$ cat config.mk
export PLATFORM = asap7
export DESIGN_NAME = fnd_scan_controller
export DESIGN_NICKNAME = d
export VERILOG_FILES = /design/src/rtl/fnd_scan_controller.sv
export SDC_FILE = /design/constraint.sdc
export NUM_CORES = 1
export LEC_CHECK = 0
export BUFFER_PORTS_ARGS = -buffer_cell BUFx2_ASAP7_75t_R
export CORE_MARGIN = 1.2
export CORE_UTILIZATION = 35
export CORNER = TC
export CTS_CLUSTER_DIAMETER = 5
export CTS_CLUSTER_SIZE = 28
export DETAILED_ROUTE_END_ITERATION = 10
export SLEW_MARGIN = 5
export SYNTH_ARGS = -nofsm -noshare
export SYNTH_HDL_FRONTEND = slang
export SYNTH_SLANG_ARGS = --single-unit
$ cat constraint.sdc
# times in ps, capacitances in fF
create_clock -name i_clk -period 380 [get_ports i_clk]
set_input_delay 19 -clock i_clk [delete_from_list [all_inputs] [get_ports i_clk]]
set_output_delay 19 -clock i_clk [all_outputs]
set_load 2 [all_outputs]
$ cat src/rtl/fnd_scan_controller.sv
// Time-multiplexed scan controller for a 4-digit common-anode FND.
// Each digit is lit for SCAN_DIV clocks, separated by GUARD_CYC dark clocks.
module fnd_scan_controller #(
  parameter int SCAN_DIV     = 100000,
  parameter int GUARD_CYC    = 2000,
  parameter int BLINK_FRAMES = 125
) (
  input  logic        i_clk,
  input  logic        i_reset_n,
  input  logic [15:0] i_digits,
  input  logic [3:0]  i_blank_mask,
  input  logic [3:0]  i_blink_mask,
  input  logic        i_lz_en,
  output logic [3:0]  o_value,
  output logic        o_on_off,
  output logic [3:0]  o_digit_sel,
  output logic        o_frame_tick
);

  localparam int MAX_CYC = (SCAN_DIV > GUARD_CYC) ? SCAN_DIV : GUARD_CYC;
  localparam int CNT_W   = $clog2(MAX_CYC);
  localparam int FRM_W   = $clog2(BLINK_FRAMES) + 1;

  localparam logic [CNT_W-1:0] SHOW_LAST  = CNT_W'(SCAN_DIV - 1);
  localparam logic [CNT_W-1:0] GUARD_LAST = CNT_W'(GUARD_CYC - 1);
  localparam logic [FRM_W-1:0] FRAME_LAST = FRM_W'(BLINK_FRAMES - 1);

  typedef enum logic {
    ST_GUARD = 1'b0,
    ST_SHOW  = 1'b1
  } state_t;

  state_t           state, state_nxt;
  logic [1:0]       r_idx, idx_nxt;
  logic [CNT_W-1:0] r_cnt, cnt_nxt;
  logic [FRM_W-1:0] frame_cnt, frame_nxt;
  logic             blink_phase, phase_nxt;
  logic [3:0]       value_nxt;
  logic             on_off_nxt;
  logic [3:0]       sel_nxt;
  logic             tick_nxt;

  logic [3:0]       code_zero;
  logic [3:0]       cur_code;
  logic             lz_blank;
  logic             blank_now;

  // A digit is LZ-suppressed only when it and every more significant digit are 0.
  always_comb begin
    for (int n = 0; n < 4; n++) begin
      code_zero[n] = (i_digits[4*n +: 4] == 4'd0);
    end
    cur_code = i_digits[{r_idx, 2'b00} +: 4];
    case (r_idx)
      2'd1:    lz_blank = &code_zero[3:1];
      2'd2:    lz_blank = &code_zero[3:2];
      2'd3:    lz_blank = code_zero[3];
      default: lz_blank = 1'b0;
    endcase
    blank_now = i_blank_mask[r_idx]
              | (i_blink_mask[r_idx] & blink_phase)
              | (i_lz_en & lz_blank);
  end

  always_comb begin
    state_nxt  = state;
    cnt_nxt    = r_cnt + CNT_W'(1);
    idx_nxt    = r_idx;
    frame_nxt  = frame_cnt;
    phase_nxt  = blink_phase;
    value_nxt  = o_value;
    on_off_nxt = o_on_off;
    sel_nxt    = o_digit_sel;
    tick_nxt   = 1'b0;

    case (state)
      ST_GUARD: begin
        sel_nxt    = 4'b1111;
        on_off_nxt = 1'b1;
        if (r_cnt == GUARD_LAST) begin
          state_nxt  = ST_SHOW;
          cnt_nxt    = '0;
          value_nxt  = cur_code;
          on_off_nxt = blank_now;
          sel_nxt    = ~(4'b0001 << r_idx);
        end
      end
      ST_SHOW: begin
        if (r_cnt == SHOW_LAST) begin
          state_nxt  = ST_GUARD;
          cnt_nxt    = '0;
          idx_nxt    = r_idx + 2'd1;
          sel_nxt    = 4'b1111;
          on_off_nxt = 1'b1;
          // Leaving digit3 closes a frame; the blink phase advances here.
          if (r_idx == 2'd3) begin
            tick_nxt = 1'b1;
            if (frame_cnt == FRAME_LAST) begin
              frame_nxt = '0;
              phase_nxt = ~blink_phase;
            end else begin
              frame_nxt = frame_cnt + FRM_W'(1);
            end
          end
        end
      end
      default: begin
        state_nxt = ST_GUARD;
        cnt_nxt   = '0;
      end
    endcase
  end

  always_ff @(posedge i_clk) begin
    if (!i_reset_n) begin
      state        <= ST_GUARD;
      r_idx        <= 2'd0;
      r_cnt        <= '0;
      frame_cnt    <= '0;
      blink_phase  <= 1'b0;
      o_value      <= 4'hf;
      o_on_off     <= 1'b1;
      o_digit_sel  <= 4'b1111;
      o_frame_tick <= 1'b0;
    end else begin
      state        <= state_nxt;
      r_idx        <= idx_nxt;
      r_cnt        <= cnt_nxt;
      frame_cnt    <= frame_nxt;
      blink_phase  <= phase_nxt;
      o_value      <= value_nxt;
      o_on_off     <= on_off_nxt;
      o_digit_sel  <= sel_nxt;
      o_frame_tick <= tick_nxt;
    end
  end

endmodule

==> flow_summary.json, run 1 <==
{
  "holdPathEnd": "o_digit_sel[3]",
  "tns_ps": 0,
  "fmax_ghz": 3.09,
  "pwr-share-seq_pct": 59.2,
  "whs_ps": 3.59,
  "slew_headroom_pct": 68.6,
  "whs_path_depth": 2,
  "cts_resized": 0,
  "drc": 0,
  "ys_types": 29,
  "yosys.area.top_type": "DFFHQNx1",
  "cts_setup_buffers": 0,
  "crit_buf_inv": 1,
  "clockRootBuffer": "BUFx2",
  "vias_per_cell": 6.28,
  "finalCriticalPeriod_ps": 323,
  "drtIter0Drc": 36,
  "cts_tree": "built",
  "dpl_cell_area_um2": 33.4,
  "rrSetupSlack_ps": 57,
  "fin_skew_ps": 5.93,
  "rsz0062_at_grt": "no",
  "fin_crit_sh_pct": 85.0,
  "cts.sinks": 39,
  "initial_core_util_pct": 36.1,
  "dr.pass1.iters": 2,
  "required_ps": 435,
  "path_delay_family": "simple AND/OR/NAND/NOR gates",
  "tightest_slew_ps": 100,
  "switching_power_mw": 0.0471,
  "core-area_um2": 80.8,
  "startpoint_type": "flop",
  "syn_avg_cell_area_um2": 0.125,
  "ctsHoldBuffers": 0,
  "path_clk_slew_ps": 35,
  "setup_viol": 0,
  "grt_overflow": 0,
  "p_int_mw": 0.159,
  "cpMaxStageDelayCell": "DFFHQNx1",
  "fin_area_um2": 34.1,
  "regArea_um2": 11.4,
  "synth_flop_cell": "DFFHQNx1",
  "vias": 2123,
  "multi_input_area_um2": 16.0,
  "clockBufferDepth": 2,
  "swShare_pct": 22.8,
  "p_per_area_mw_per_mm2": 6050,
  "h-tree-depth": 2,
  "grt_pass1_vias": 2038,
  "final_common_cell": "BUFx2",
  "cp_cell_sequence": "OR5x1 > OR2x2 > OR3x1 > BUFx3 > OA21x2 > OA211x2",
  "synth_seq_cells": 39,
  "synth_area_leaders": "DFFHQNx1 39%, AND3x1 6.6%, AND2x2 5.7%, NAND2x1 5.4%, OR3x1 4.5%",
  "num-nets-final": 298,
  "reg2reg_to": "frame_cnt[2]",
  "place_hpwl_um": 408,
  "grt_pass1_wl_um": 904,
  "areaGrowthSynthToFinish_pct": 16.8,
  "drv_slew": 0,
  "wl_um": 544,
  "status": "completed",
  "max_stage_delay_ps": 76,
  "grt_usage_pct": 5.05,
  "die_w_um": 11.5,
  "synthArstFlopShare_pct": 0,
  "grt_max_degree": 26,
  "worstRegToRegCells": 6,
  "worst-path-max-fanout": 14,
  "stdcell_count": 338,
  "crit_type": "flop to flop",
  "comb_power_share_pct": 6.6,
  "io_pins": 37,
  "yosysTopAreaCellShare_pct": 38.9,
  "fill_cells": 426,
  "syn_nets": 260,
  "arrival_ps": 378,
  "yosysWarnings": 1,
  "wl_per_cell_um": 1.61,
  "cts_buffers": 5,
  "die_h_um": 11.5,
  "critical_path.endpoint_type": "flop",
  "yosysSeqAreaShare_pct": 38.9,
  "synth_area_um2": 29.2,
  "antenna_left": 0,
  "peakVddDrop_mv": 1.86,
  "port_buffers": 36,
  "drv_cap": 0,
  "power_frac_clock_pct": 34.2,
  "layout-drive-gt1-share_pct": 35.7,
  "final_cell_mix": "41 x BUFx2, 39 x DFFHQNx1, 26 x INVx1",
  "gp_congestion": 0.543,
  "num_antenna_cells": 0,
  "regToRegStartpoint": "r_cnt[0]",
  "clock_latency_ps": 55,
  "p_leak_nw": 30.7,
  "dp_cells": 330,
  "design.die.area_um2": 133,
  "syn_inst": 233,
  "rows": 33,
  "min_from": "i_reset_n",
  "hold_viol": 0,
  "hold_path_class": "input pin to flop"
}
cell usage after synthesis (2+ instances only):
cell type  number
AND5x1          3
OR3x1          15
DFFHQNx1       39
AND4x1          3
NAND2x1        18
AO32x1          4
OA21x2          2
AND3x1         22
AO21x1         11
OR5x1           8
OAI21x1         8
AND2x2         19
INVx1          26
BUFx2           6
OA211x2         9
OR4x1           8
XNOR2x2         3
OR2x2          13
NOR2x1          5
XOR2x2          2
cell type report:
type	instances	area share (%)
sequential	39	33.3
clock inverter	1	0.214
timing repair buffer	39	8.46
tap	66	5.64
clock buffer	7	2.01
inverter	26	3.33
multi-input combinational	160	47.0
per-stage QoR:
stage,setup slack (ps),power [mW],util (%)
after floorplan,72.1,0.136,-
after global placement,65.3,0.141,41.3
after detailed placement,60.6,0.141,41.3
after CTS,58.3,0.208,42.2
after global routing,50.3,0.212,42.2
final,56.9,0.207,42.2
sequential cells by signal, summed over array words and instances, names as in the netlist:
signal and flops:
state 1, frame_cnt 8, o_digit_sel 4, r_idx 2, blink_phase 1, o_value 4
o_on_off 1, r_cnt 17, o_frame_tick 1
cells by family after synthesis:
group / share of synthesized area (%)
DFF: 38.9
buffers and inverters: 6.19
and+or+nand+nor: 36.8
AOI/OAI and AO/OA: 14.7
xor gates and xnor gates: 3.34
worst register-to-register path: stages (launching register included):
cell and delay [ps]:
DFFHQNx1 76, OR5x1 66, OR2x2 34, OR3x1 36, BUFx3 36, OA21x2 39, OA211x2 40
per-layer routing:
layer  wire length (um)  GRT usage [%]
M2                  239           11.7
M3                  244           9.37
M4                   38           1.70
M5                   21           1.96
M6                    0              0
M7                    0              0
worst max path at each step:
stage               startpoint      endpoint  depth (start not counted)  slack, ps
floorplan             r_cnt[0]     r_cnt[15]                          6         72
global placement      r_cnt[0]  frame_cnt[2]                          6         65
detailed placement    r_cnt[0]  frame_cnt[2]                          6         61
CTS                   r_cnt[0]  frame_cnt[2]                          6         58
global route          r_cnt[0]     r_cnt[16]                          5         50
finish                r_cnt[0]  frame_cnt[2]                          6         57
power groups by stage:
stage          combinational (mW)  clock [mW]  sequential [mW]
6_report                   0.0136      0.0706            0.122
5_1_grt                    0.0143      0.0759            0.122
4_1_cts                    0.0136      0.0722            0.122
3_5_place_dp               0.0136           0            0.128
3_3_place_gp               0.0137           0            0.128
2_1_floorplan             0.00785           0            0.128
Note: power is estimated with default switching activity, not from simulation.
==> inputs of run 2 (changes only) <==
Settings changed: MAX_ROUTING_LAYER set to M5.
Clock period 380 ps to 420 ps, I/O delays scaled along.
==> flow_summary.json, run 2 (synthesized netlist as in run 1, its figures left out) <==
{
  "largest_reg_flops": 17,
  "port_buffers": 36,
  "hold_viol": 0,
  "fill_cells": 418,
  "drv_cap": 0,
  "worst-path-max-fanout": 16,
  "swShare_pct": 24.0,
  "num_antenna_cells": 0,
  "rows": 33,
  "antenna_left": 0,
  "slew_headroom_pct": 58.5,
  "switching_power_mw": 0.0448,
  "fin_skew_ps": 6.18,
  "h-tree-depth": 2,
  "clockBufferDepth": 2,
  "final_cell_mix": "41 x BUFx2, 39 x DFFHQNx1, 26 x INVx1",
  "cts.sinks": 39,
  "power_frac_clock_pct": 34.0,
  "path_clk_slew_ps": 38,
  "max_stage_delay_ps": 76,
  "dr.pass1.iters": 4,
  "fin_ws_ps": 65.2,
  "num-nets-final": 296,
  "whs_ps": 3.80,
  "p_int_mw": 0.142,
  "clockRootBuffer": "BUFx2",
  "stdcell_count": 336,
  "layout-drive-gt1-share_pct": 35.2,
  "power_mw": 0.186,
  "cp_cell_sequence": "OR5x1 > OR2x2 > OR3x1 > AND3x1 > AND2x4",
  "grt_max_degree": 26,
  "vias_per_cell": 6.30,
  "setup_viol": 0,
  "die_h_um": 11.5,
  "cts_setup_buffers": 0,
  "grt_usage_pct": 6.64,
  "fmax_ghz": 2.82,
  "die_w_um": 11.5,
  "place_hpwl_um": 417,
  "wl_um": 552,
  "fin_crit_sh_pct": 84.5,
  "wl_per_cell_um": 1.64,
  "p_per_area_mw_per_mm2": 5490,
  "tightest_slew_ps": 133,
  "finalCriticalPeriod_ps": 355,
  "top_register": "r_cnt",
  "cts_tree": "built",
  "dp_slack_ps": 68.8,
  "required_ps": 473,
  "hold_path_class": "input pin to flop",
  "core-area_um2": 80.8,
  "startpoint_type": "flop",
  "arrival_ps": 408,
  "vias": 2118,
  "gp_congestion": 0.563,
  "grt_overflow": 0,
  "drtIter0Drc": 44,
  "p_leak_nw": 30.3,
  "dp_cells": 328,
  "rsz0062_at_grt": "no",
  "final_common_cell": "BUFx2",
  "cts_buffers": 5,
  "design.die.area_um2": 133,
  "areaGrowthSynthToFinish_pct": 16.1,
  "drv_slew": 0,
  "tns_ps": 0,
  "cts_resized": 0,
  "crit_type": "flop to flop",
  "pwr-share-seq_pct": 59.4,
  "peakVddDrop_mv": 1.36,
  "grt_pass1_wl_um": 905,
  "ctsHoldBuffers": 0,
  "critical_path.endpoint_type": "flop",
  "initial_core_util_pct": 36.1,
  "grt_pass1_vias": 2027,
  "status": "completed",
  "drc": 0,
  "io_pins": 37,
  "cpMaxStageDelayCell": "DFFHQNx1",
  "comb_power_share_pct": 6.6,
  "clock_latency_ps": 55,
  "reg.largest.list": "r_cnt x17, frame_cnt x8"
}
run 2: changes by cell type in the layout (fill, tap and decap cells not counted):
| cell | previous run | this run |
|---|---|---|
| BUFx4f | 1 | 0 |
| INVx5 | 0 | 1 |
| BUFx3 | 3 | 1 |
run 2: metrics by stage:
stage	area (um^2)	util, %
after floorplan	29.2	-
after global placement	33.2	41.1
after detailed placement	33.2	41.1
after CTS	33.9	42.0
after global routing	33.9	42.0
final	33.9	42.0
run 2: power groups by stage:
stage                     clock network (mW)  logic, mW  registers [mW]
after floorplan                            0    0.00711           0.116
after global placement                     0     0.0123           0.116
after detailed placement                   0     0.0123           0.116
after CTS                             0.0645     0.0124           0.111
after global routing                  0.0678     0.0129           0.111
final                                 0.0634     0.0123           0.111
run 2: worst max-delay path, delay by kind of cell (launching register included):
| kind | cells | cell delay, ps |
|---|---|---|
| AND/OR/NAND/NOR | 5 | 273 |
| flip-flops | 1 | 76 |
run 2: layout make-up:
cell class,count,area [um^2],area share (%)
multi-input cells,160,16.0,47.3
flip-flops and latches,39,11.4,33.5
repair buffers,37,2.71,7.99
well taps,66,1.92,5.67
inverters,26,1.14,3.35
clock buffers,6,0.569,1.68
clock inverters,2,0.175,0.516
run 2: routing by layer:
| metal | track usage (%) | up-vias | wire, um |
|---|---|---|---|
| M7 | - | - | 0 |
| M6 | - | 0 | 0 |
| M5 | 1.69 | 0 | 18 |
| M4 | 1.46 | 21 | 36 |
| M3 | 9.60 | 89 | 256 |
| M2 | 12.1 | 1120 | 240 |
| M1 | - | 888 | - |
run 2: path summary, 6_finish.rpt:
kind / end / depth (start not counted) / slack [ps] / startpoint
worst min register to register: frame_cnt[5] / 1 / 57 / frame_cnt[5]
worst max-delay path: r_cnt[16] / 5 / 65 / r_cnt[0]
worst max register to register: r_cnt[16] / 5 / 65 / r_cnt[0]
worst min-delay path: o_digit_sel[2] / 2 / 4 / i_reset_n
==> inputs of run 3 (changes only) <==
Clock period 420 ps to 353 ps, I/O delays scaled along.
==> flow_summary.json, run 3 (synthesized netlist as in run 1, its figures left out) <==
{
  "status": "completed",
  "multi_input_area_um2": 16.0,
  "drc": 0,
  "top_register": "r_cnt",
  "tns_ps": 0,
  "design.die.area_um2": 133,
  "hold_path_class": "input pin to flop",
  "hold_viol": 0,
  "min_from": "i_reset_n",
  "dpl_cell_area_um2": 33.8,
  "p_leak_nw": 32.3,
  "cts_resized": 0,
  "grt_pass1_vias": 2083,
  "num_antenna_cells": 0,
  "rsz0062_at_grt": "no",
  "initial_core_util_pct": 36.1,
  "grt_usage_pct": 6.52,
  "whs_path_depth": 2,
  "port_buffers": 36,
  "drtIter0Drc": 51,
  "required_ps": 393,
  "worstRegToRegCells": 6,
  "drv_slew": 0,
  "reg.largest.list": "r_cnt x17, frame_cnt x8",
  "fmax_ghz": 3.01,
  "cp_cell_sequence": "OR5x1 > OR2x2 > OR3x1 > BUFx3 > OAI21x1 > AND3x1",
  "reg2reg_to": "blink_phase",
  "tightest_slew_ps": 97.4,
  "largest_reg_flops": 17,
  "cts.sinks": 39,
  "layout-drive-gt1-share_pct": 36.8,
  "place_hpwl_um": 417,
  "holdPathEnd": "o_digit_sel[2]",
  "m3_length_um": 256,
  "die_w_um": 11.5,
  "cts_tree": "built",
  "p_per_area_mw_per_mm2": 7070,
  "wl_m2_um": 242,
  "regArea_um2": 11.4,
  "vias_per_cell": 6.26,
  "rrSetupSlack_ps": 21,
  "startpoint_type": "flop",
  "final_common_cell": "BUFx2",
  "peakVddDrop_mv": 1.98,
  "critPathLaunch": "r_cnt[0]",
  "wl_m4_um": 28,
  "cpMaxStageDelayCell": "DFFHQNx1",
  "wl_um": 548,
  "worst-path-max-fanout": 12,
  "crit_type": "flop to flop",
  "grt_max_degree": 26,
  "clock_latency_ps": 53,
  "critical_path.endpoint_type": "flop",
  "rows": 33,
  "max_stage_delay_ps": 76,
  "num-nets-final": 303,
  "fin_area_um2": 34.9,
  "ctsHoldBuffers": 0,
  "finalCriticalPeriod_ps": 332,
  "die_h_um": 11.5,
  "wl_per_cell_um": 1.60,
  "vias": 2148,
  "drv_cap": 0,
  "grt_overflow": 0,
  "antenna_left": 0,
  "clockBufferDepth": 2,
  "clockRootBuffer": "BUFx2",
  "fin_skew_ps": 5.53,
  "setup_viol": 0,
  "h-tree-depth": 2,
  "path_clk_slew_ps": 37,
  "final_cell_mix": "42 x BUFx2, 39 x DFFHQNx1, 26 x INVx1",
  "slew_headroom_pct": 69.5,
  "core-area_um2": 80.8,
  "fill_cells": 410,
  "cts_buffers": 5,
  "areaGrowthSynthToFinish_pct": 19.4,
  "io_pins": 37,
  "regToRegStartpoint": "r_cnt[0]",
  "arrival_ps": 371,
  "dr.pass1.iters": 4,
  "grt_pass1_wl_um": 900,
  "power_mw": 0.247,
  "fin_crit_sh_pct": 94.0,
  "cts_setup_buffers": 0,
  "gp_congestion": 0.570
}
-- run 3: per-stage QoR --
| stage | utilization, % | instances | hold WS [ps] | worst slack (ps) |
|---|---|---|---|---|
| finish | 43.1 | 343 | 2.42 | 21.2 |
| global route | 43.1 | 343 | 0.606 | 8.29 |
| CTS | 43.1 | 343 | 1.61 | 21.5 |
| detailed placement | 41.8 | 335 | 57.7 | 27.0 |
| global placement | 41.8 | 335 | 57.9 | 30.9 |
| floorplan | - | 233 | 38.3 | 45.1 |
-- run 3: layout make-up --
cell class	instances	area share, %
multi-input cells	160	46.0
flip-flops and latches	39	32.6
repair buffers	44	9.53
well taps	66	5.52
inverters	26	3.26
clock buffers	8	3.09
-- run 3: critical path: cells and delay by family (launching register included) --
| kind | cells | cell delay [ps] |
|---|---|---|
| compound gates | 1 | 14 |
| flops | 1 | 76 |
| simple gates | 4 | 185 |
| buf+inv | 1 | 41 |
-- run 3: worst max path at each step --
stage,depth (start not counted),endpoint
final,6,blink_phase
after floorplan,6,r_cnt[15]
after CTS,6,blink_phase
after global placement,6,blink_phase
after detailed placement,6,blink_phase
after global routing,6,blink_phase
-- run 3: layer usage --
metal | share of wire, % | global-route usage [%] | vias to the layer above
M7 | 0 | - | -
M6 | 0 | - | 0
M5 | 3.8 | 1.84 | 0
M4 | 5.1 | 1.55 | 22
M3 | 47 | 9.73 | 69
M2 | 44 | 11.3 | 1156
M1 | - | - | 901
-- run 3: power by group --
part	switching [mW]	leakage, nW	internal, mW
Clock	0.0428	1.43	0.0570
Sequential	0.000890	8.48	0.130
Combinational	0.00642	22.4	0.00910
Total	0.0501	32.3	0.197
